==> config.mk <==
export PLATFORM = ihp-sg13g2
export DESIGN_NAME = mp3_tx
export DESIGN_NICKNAME = d
export VERILOG_FILES = /design/src/rtl/mp3_tx.sv
export SDC_FILE = /design/constraint.sdc
export NUM_CORES = 1
export LEC_CHECK = 0
export BUFFER_PORTS_ARGS = -buffer_cell sg13g2_buf_2
export CAP_MARGIN = 20
export CORE_MARGIN = 20
export CORE_UTILIZATION = 45
export CTS_CLUSTER_SIZE = 5
export DETAILED_ROUTE_END_ITERATION = 8
export HOLD_SLACK_MARGIN = 0.08
export PLACE_DENSITY = 0.74
export SYNTH_ARGS = -nofsm -noshare
export SYNTH_HDL_FRONTEND = slang
export SYNTH_SLANG_ARGS = --single-unit
==> constraint.sdc <==
create_clock -name clk -period 1.65 [get_ports clk]
set_clock_uncertainty 0.2 [all_clocks]
set_input_delay 0.2475 -clock clk [delete_from_list [all_inputs] [get_ports clk]]
set_output_delay 0.2475 -clock clk [all_outputs]
set_load 0.1 [all_outputs]
==> src/rtl/mp3_tx.sv <==
// Serial byte transmitter for an MP3 decoder data port (clk/sync/data/req).
// One-byte holding register in front of an MSB-first shifter driving a gated serial clock.
module mp3_tx #(
  parameter int DIV = 2
) (
  input  logic       clk,
  input  logic       rst,
  input  logic [7:0] din,
  input  logic       din_vld,
  output logic       din_rdy,
  output logic       mp3_clk,
  output logic       mp3_sync,
  output logic       mp3_dat,
  input  logic       mp3_req,
  output logic       busy,
  output logic       byte_done
);

  typedef enum logic [1:0] {IDLE, LO, HI} state_t;

  localparam logic [7:0] DIV_M1 = 8'(DIV - 1);

  state_t     state_q;
  logic [7:0] divcnt_q;
  logic [2:0] bitcnt_q;
  logic [7:0] hold_q;
  logic [7:0] shift_q;
  logic       hold_full_q;
  logic       hold_full_d;
  logic       req_meta_q;
  logic       req_s_q;
  logic       clk_q;
  logic       sync_q;
  logic       dat_q;
  logic       done_q;

  logic accept;
  logic phase_end;
  logic mid_fall;
  logic last_fall;
  logic start;

  assign accept    = din_vld & ~hold_full_q;
  assign phase_end = (divcnt_q == 8'd0);
  assign mid_fall  = (state_q == HI) && phase_end && (bitcnt_q != 3'd0);
  assign last_fall = (state_q == HI) && phase_end && (bitcnt_q == 3'd0);
  // req_s only matters at byte boundaries, so a mid-byte drop never truncates a byte
  assign start     = hold_full_q && req_s_q && ((state_q == IDLE) || last_fall);

  assign hold_full_d = accept ? 1'b1 : (start ? 1'b0 : hold_full_q);

  always_ff @(posedge clk or posedge rst) begin
    if (rst) begin
      state_q     <= IDLE;
      divcnt_q    <= 8'd0;
      bitcnt_q    <= 3'd0;
      hold_full_q <= 1'b0;
      req_meta_q  <= 1'b0;
      req_s_q     <= 1'b0;
      clk_q       <= 1'b0;
      sync_q      <= 1'b0;
      dat_q       <= 1'b0;
      done_q      <= 1'b0;
    end else begin
      req_meta_q  <= mp3_req;
      req_s_q     <= req_meta_q;
      hold_full_q <= hold_full_d;
      done_q      <= last_fall;
      if (start) begin
        state_q  <= LO;
        divcnt_q <= DIV_M1;
        bitcnt_q <= 3'd7;
        clk_q    <= 1'b0;
        sync_q   <= 1'b1;
        dat_q    <= hold_q[7];
      end else begin
        case (state_q)
          IDLE: begin
            clk_q  <= 1'b0;
            sync_q <= 1'b0;
          end
          LO: begin
            if (phase_end) begin
              clk_q    <= 1'b1;
              divcnt_q <= DIV_M1;
              state_q  <= HI;
            end else begin
              divcnt_q <= divcnt_q - 8'd1;
            end
          end
          HI: begin
            if (phase_end) begin
              // data only moves on the falling edge so the decoder's rising-edge sample is clean
              clk_q    <= 1'b0;
              divcnt_q <= DIV_M1;
              sync_q   <= 1'b0;
              if (bitcnt_q != 3'd0) begin
                dat_q    <= shift_q[6];
                bitcnt_q <= bitcnt_q - 3'd1;
                state_q  <= LO;
              end else begin
                state_q  <= IDLE;
              end
            end else begin
              divcnt_q <= divcnt_q - 8'd1;
            end
          end
          default: state_q <= IDLE;
        endcase
      end
    end
  end

  always_ff @(posedge clk) begin
    if (accept) hold_q <= din;
    if (start) begin
      shift_q <= hold_q;
    end else if (mid_fall) begin
      shift_q <= {shift_q[6:0], 1'b0};
    end
  end

  assign din_rdy   = ~hold_full_q;
  assign busy      = (state_q != IDLE) | hold_full_q;
  assign mp3_clk   = clk_q;
  assign mp3_sync  = sync_q;
  assign mp3_dat   = dat_q;
  assign byte_done = done_q;

endmodule

==> results by group, run 1 <==
Routing
  • Post-route ant nets: 0
  • Vias per std cell: 6.00
  • Starting DRC count in detailed routing: 86
  • Routed wl Metal3: 2090 µm
  • Total number of vias: 1249
  • Wirelength per Cell: 22.9 µm
  • Detailed-route wire length: 4760 µm
  • Drc violations: 0
  • WL Metal4: 275 µm
  • WL Metal2: 2400 µm
  • Pre-Repair DR Iteration Count: 4

Timing
  • Worst hold slack: 96.6 ps
  • Final setup fails: 0
  • Setup_tns: 0 ps
  • Slew Viols, Final: 0
  • Final Cycle Share: 0.907
  • Minimum clock period: 1500 ps
  • Worst-Margin Slew: 317 ps
  • Max Fclk: 0.668 GHz
  • Slew HR: 0.873
  • RSZ-0062 raised after global routing: no
  • Final-report hold violation count: 0
  • Max-fanout violation count: 0

Worst setup path
  • CP max stage cell: nor4_2
  • Critical Path Source Type: flop
  • Worst EP arrival: 1410 ps
  • Critical Path RT: 1560 ps
  • Kind of critical path: flop to flop
  • CP endpoint kind: flop
  • Critical Path, Cell by Cell: nor4_2 -> nand4_1 -> buf_1 -> mux2_2 -> mux2_1
  • Max incr delay on CP: 280 ps
  • Crit Path Max Fanout: 8

Synth
  • Synth unique cells: 27
  • Syn Area/Cell: 20.7 µm²
  • Post-synthesis sequential area ratio: 0.569
  • Synth top area share: 0.569
  • Area contributors post-synth: dfrbpq_1, mux2_1, and2_1, o21ai_1, inv_1
  • Yosys reg bits: 35
  • Netlist Area Pre-Place: 3020 µm²
  • Yosys warning total: 1
  • Yosys top cell by area: dfrbpq_1
  • Post-synth top flop: dfrbpq_1
  • Mapped Cells: 146

Die
  • Tap cells: 0
  • IO Pins: 18
  • Die footprint: 14800 µm²
  • Die W: 122 µm
  • CORE AREA: 6170 µm²
  • Initial Util: 0.489
  • Die height: 122 µm
  • Row cnt: 20

Placed design
  • RD Place Congestion: 0.499
  • Port Buf Inserts: 17
  • Final HPWL DP: 3570 µm

GRT
  • Vias in the first global route: 1287
  • GRT overflow: 0
  • GRT Util Overall: 0.0491
  • Initial antenna violation count: 0
  • First-pass GRT wire length: 7830 µm
  • Pin count of the biggest net entering global routing: 9

Final layout
  • Layout Nets: 217
  • Register area: 1710 µm²
  • Fillers: 320
  • Layout area overhead: 20.2%
  • Area occupied by multi-input gates: 1180 µm²
  • Share of cells above drive strength 1: 0.159
  • Ant. Diodes: 0

CTS
  • Bufs on Longest Clock Path: 2
  • CTS Buf Count: 9
  • CTS resizes: 0
  • Clock transition at path regs: 40 ps
  • H-tree depth: 3
  • Root buffer selected by CTS: buf_4
  • Post-CTS setup buffer count: 0
  • TritonCTS clock tree: done
  • Clk Latency, worst-skew pair: 220 ps
  • Clk sinks: 35

Pwr
  • Leakage Power: 182 nW
  • Worst VDD drop: 8.78 mV
  • Pwr dens: 852 nW/µm²

Run
  • Max Cap Violations: 0

Worst hold path
  • Min-delay worst type: input pin to flop

Outcome
  • Outcome: completed
## cell usage after synthesis, types with 2 or more instances
cell type / count
nand2_1: 6
a21oi_1: 6
mux2_1: 24
nor3_1: 4
buf_2: 2
xnor2_1: 2
nor2b_1: 2
o21ai_1: 9
nand3_1: 3
nor4_2: 2
a221oi_1: 2
and2_1: 10
nand2b_1: 3
nand4_1: 2
nor2_1: 5
or3_2: 2
a21o_1: 4
buf_4: 3
inv_1: 10
mux2_2: 2
dfrbpq_1: 35
nor4_1: 3
## per-stage QoR
stage / utilization / instances / setup slack (ps) / total power, W / cell area [µm²]
2_1_floorplan: - / 160 / 52.8 / 0.00245 / 3120
3_3_place_gp: 0.536 / 184 / 223 / 0.00263 / 3300
3_5_place_dp: 0.536 / 184 / 171 / 0.00266 / 3300
4_1_cts: 0.588 / 208 / 154 / 0.00309 / 3630
5_1_grt: 0.588 / 208 / 75.9 / 0.00324 / 3630
6_report: 0.588 / 208 / 153 / 0.00309 / 3630
## flip-flops by register name, summed over array words and instances, names as in the netlist
signal / cells
req_s_q: 1
byte_done: 1
state_q: 2
divcnt_q: 8
mp3_sync: 1
req_meta_q: 1
mp3_dat: 1
hold_q: 8
hold_full_q: 1
bitcnt_q: 3
shift_q: 7
mp3_clk: 1
## critical path: cells and delay by family (launching register included)
family	cells	cell delay (ps)
flops	1	210
mux	2	290
simple gates	2	470
buf+inv	1	200
## layout make-up
cell class | count | share of cell area
Clock buffer | 9 | 0.0360
Multi-Input combinational cell | 95 | 0.325
Clock inverter | 5 | 0.00751
Timing Repair Buffer | 39 | 0.114
Sequential cell | 35 | 0.473
Inverter | 10 | 0.0150
Tie cell | 15 | 0.0300
## power breakdown
group	switching, W	internal (W)	total [W]
Sequential	0.000131	0.00156	0.00170
Clock	0.000201	0.000209	0.000410
Combinational	0.000542	0.000439	0.000982
Total	0.000874	0.00221	0.00309
## layout by cell type (no fill, tap or decap), drive strengths merged
cell type / count
a21o: 4
a21oi: 6
a221oi: 2
a22oi: 1
and2: 10
and3: 1
buf: 38
dfrbpq: 35
dlygate4sd3: 10
inv: 15
mux2: 26
nand2: 6
nand2b: 3
nand3: 3
nand3b: 1
nand4: 2
nor2: 5
nor2b: 2
nor3: 4
nor4: 5
o21ai: 9
or3: 2
tiehi: 15
xnor2: 2
xor2: 1
## final timing paths
kind | from | end | slack (ps) | cells after the start
worst max-delay path | divcnt_q[7]$_DFFE_PP0P_ | shift_q[6]$_DFFE_PP_ | 150 | 5
worst min-delay path | din_vld | hold_full_q$_DFFE_PP0P_ | 100 | 4
worst max register to register | divcnt_q[7]$_DFFE_PP0P_ | shift_q[6]$_DFFE_PP_ | 150 | 5
worst min register to register | mp3_sync$_DFFE_PP0P_ | mp3_sync$_DFFE_PP0P_ | 110 | 2
max in group asynchronous | rst | divcnt_q[1]$_DFFE_PP0P_ | 820 | 3
min in group asynchronous | rst | bitcnt_q[0]$_DFFE_PP0P_ | 130 | 2
## cells by family after synthesis
| group | share of synthesized area |
|---|---|
| buffers and inverters | 0.0385 |
| AND/OR/NAND/NOR | 0.143 |
| other | 0.00241 |
| XOR/XNOR | 0.0144 |
| flip-flops | 0.569 |
| multiplexers | 0.158 |
| AO/OA/AOI/OAI | 0.0752 |
## per-layer routing
layer | share of wire | track usage
Metal5 | 0.00021 | 0
Metal4 | 0.058 | 0.00260
Metal3 | 0.44 | 0.0770
Metal2 | 0.50 | 0.123
## repair_timing
action | 4_1_cts | 5_1_grt
setup endpoints to repair | 0 | 0
hold buffers | 10 | 0
endpoints found under the hold margin | 10 | 0
(Power assumes the default switching activity.)
==> run 2: changes to the inputs <==
--- a/config.mk
+++ b/config.mk
@@ -9,6 +9,7 @@
 export CAP_MARGIN = 20
 export CORE_MARGIN = 20
 export CORE_UTILIZATION = 45
+export CTS_BUF_LIST = sg13g2_buf_8 sg13g2_buf_16
 export CTS_CLUSTER_SIZE = 5
 export DETAILED_ROUTE_END_ITERATION = 8
 export HOLD_SLACK_MARGIN = 0.08
==> results by group, run 2 (same netlist as run 1, synthesis figures left out) <==
Worst setup path
  • FF-to-FF Start: divcnt_q[7]$_DFFE_PP0P_
  • FF-to-FF setup slack: 150 ps
  • CP endpoint kind: flop
  • Cells on worst reg2reg path: 5
  • Worst EP arrival: 1350 ps
  • Critical Path Source Type: flop
  • Worst r2r dst: shift_q[6]$_DFFE_PP_
  • Kind of critical path: flop to flop
  • Crit Path Max Fanout: 8
  • Critical Path RT: 1500 ps

Timing
  • Max-fanout violation count: 0
  • Final setup fails: 0
  • Minimum clock period: 1500 ps
  • Setup_tns: 0 ps
  • RSZ-0062 raised after global routing: no
  • Slew Viols, Final: 0
  • Slew HR: 0.875
  • Final Cycle Share: 0.910
  • Final-report hold violation count: 0
  • Worst hold slack: 111 ps
  • Worst-Margin Slew: 314 ps
  • Max Fclk: 0.666 GHz

Worst hold path
  • Hold path start: mp3_sync$_DFFE_PP0P_
  • Min-delay worst type: flop to flop
  • Hold EP: mp3_sync$_DFFE_PP0P_
  • Hold path depth: 2

CTS
  • TritonCTS clock tree: done
  • Bufs on Longest Clock Path: 2
  • H-tree depth: 3
  • Clock transition at path regs: 30 ps
  • Clk Latency, worst-skew pair: 170 ps
  • Root buffer selected by CTS: buf_8
  • Clk sinks: 35
  • Post-CTS setup buffer count: 0
  • CTS Buf Count: 9

Die
  • Die footprint: 14800 µm²
  • Row cnt: 20
  • Tap cells: 0
  • IO Pins: 18
  • Die W: 122 µm
  • Die height: 122 µm
  • Initial Util: 0.489
  • CORE AREA: 6170 µm²

Routing
  • Detailed-route wire length: 4770 µm
  • Wirelength per Cell: 22.9 µm
  • Total number of vias: 1232
  • Drc violations: 0
  • WL Metal2: 2530 µm
  • Routed wl Metal3: 2080 µm
  • Post-route ant nets: 0
  • Vias per std cell: 5.92
  • WL Metal4: 160 µm
  • Pre-Repair DR Iteration Count: 4
  • Starting DRC count in detailed routing: 48

Final layout
  • Largest regs: divcnt_q x8, hold_q x8, shift_q x7
  • Register area: 1710 µm²
  • Layout area overhead: 22.9%
  • Ant. Diodes: 0
  • Most frequent cells in the layout: dfrbpq_1, mux2_1, buf_2
  • Post-layout util: 0.601
  • Fillers: 312
  • Commonest non-fill, non-tap cell in the layout: dfrbpq_1
  • Area occupied by multi-input gates: 1180 µm²
  • Post-Layout Cell Count: 208
  • Design Area, Final: 3710 µm²
  • Layout Nets: 217
  • Share of cells above drive strength 1: 0.159

Pwr
  • Worst VDD drop: 8.47 mV
  • Pwr dens: 897 nW/µm²
  • Leakage Power: 180 nW

GRT
  • GRT Util Overall: 0.0491
  • First-pass GRT wire length: 7880 µm
  • Pin count of the biggest net entering global routing: 9
  • GRT overflow: 0
  • Vias in the first global route: 1285
  • Initial antenna violation count: 0

Placed design
  • RD Place Congestion: 0.499
  • DP Area: 3300 µm²
  • Dpl cells: 184
  • Final HPWL DP: 3570 µm
  • Port Buf Inserts: 17

Run
  • Max Cap Violations: 0

Outcome
  • Outcome: completed
run 2: changes by cell type in the layout (fill, tap and decap cells not counted):
| cell | previous run | this run |
|---|---|---|
| buf_8 | 0 | 9 |
| buf_4 | 10 | 1 |
run 2: critical path: stages (launching register included):
cell      delay (ps)
dfrbpq_1         210
nor4_2           290
nand4_1          190
buf_1            200
mux2_2           180
mux2_1           110
run 2: what timing repair did:
item / in CTS / in global routing
hold buffers: 10 / 0
endpoints found under the hold margin: 10 / 0
gates resized for setup: 0 / 0
run 2: power by group:
group          total (W)  switching, W  internal, W
clock network   0.000645      0.000236     0.000409
registers        0.00170      0.000129      0.00157
logic           0.000982      0.000542     0.000439
run 2: final cells by class:
cell class              instances  share of cell area
clock buffers                   9              0.0573
clock inverters                 5             0.00734
inverters                      10              0.0147
multi-input cells              95               0.318
flip-flops and latches         35               0.463
tie cells                      15              0.0294
repair buffers                 39               0.111
run 2: layer usage:
metal | up-vias | share of wire | global-route usage
Metal2 | 555 | 0.53 | 0.120
Metal5 | - | 0 | 0
Metal1 | 644 | - | -
Metal4 | 0 | 0.034 | 0.00260
Metal3 | 33 | 0.44 | 0.0790
run 2: worst max path at each step:
stage	start	to	slack [ps]	cells after the start
5_1_grt	divcnt_q[7]$_DFFE_PP0P_	shift_q[6]$_DFFE_PP_	80	5
6_report	divcnt_q[7]$_DFFE_PP0P_	shift_q[6]$_DFFE_PP_	150	5
3_3_place_gp	divcnt_q[7]$_DFFE_PP0P_	shift_q[6]$_DFFE_PP_	220	5
2_1_floorplan	hold_full_q$_DFFE_PP0P_	busy	50	2
4_1_cts	divcnt_q[7]$_DFFE_PP0P_	shift_q[6]$_DFFE_PP_	160	5
3_5_place_dp	divcnt_q[7]$_DFFE_PP0P_	shift_q[6]$_DFFE_PP_	170	5
run 2: metrics by stage:
step / setup slack, ps / power [W]
finish: 148 / 0.00332
floorplan: 52.8 / 0.00245
global placement: 223 / 0.00263
detailed placement: 171 / 0.00266
CTS: 160 / 0.00334
global route: 79.6 / 0.00348
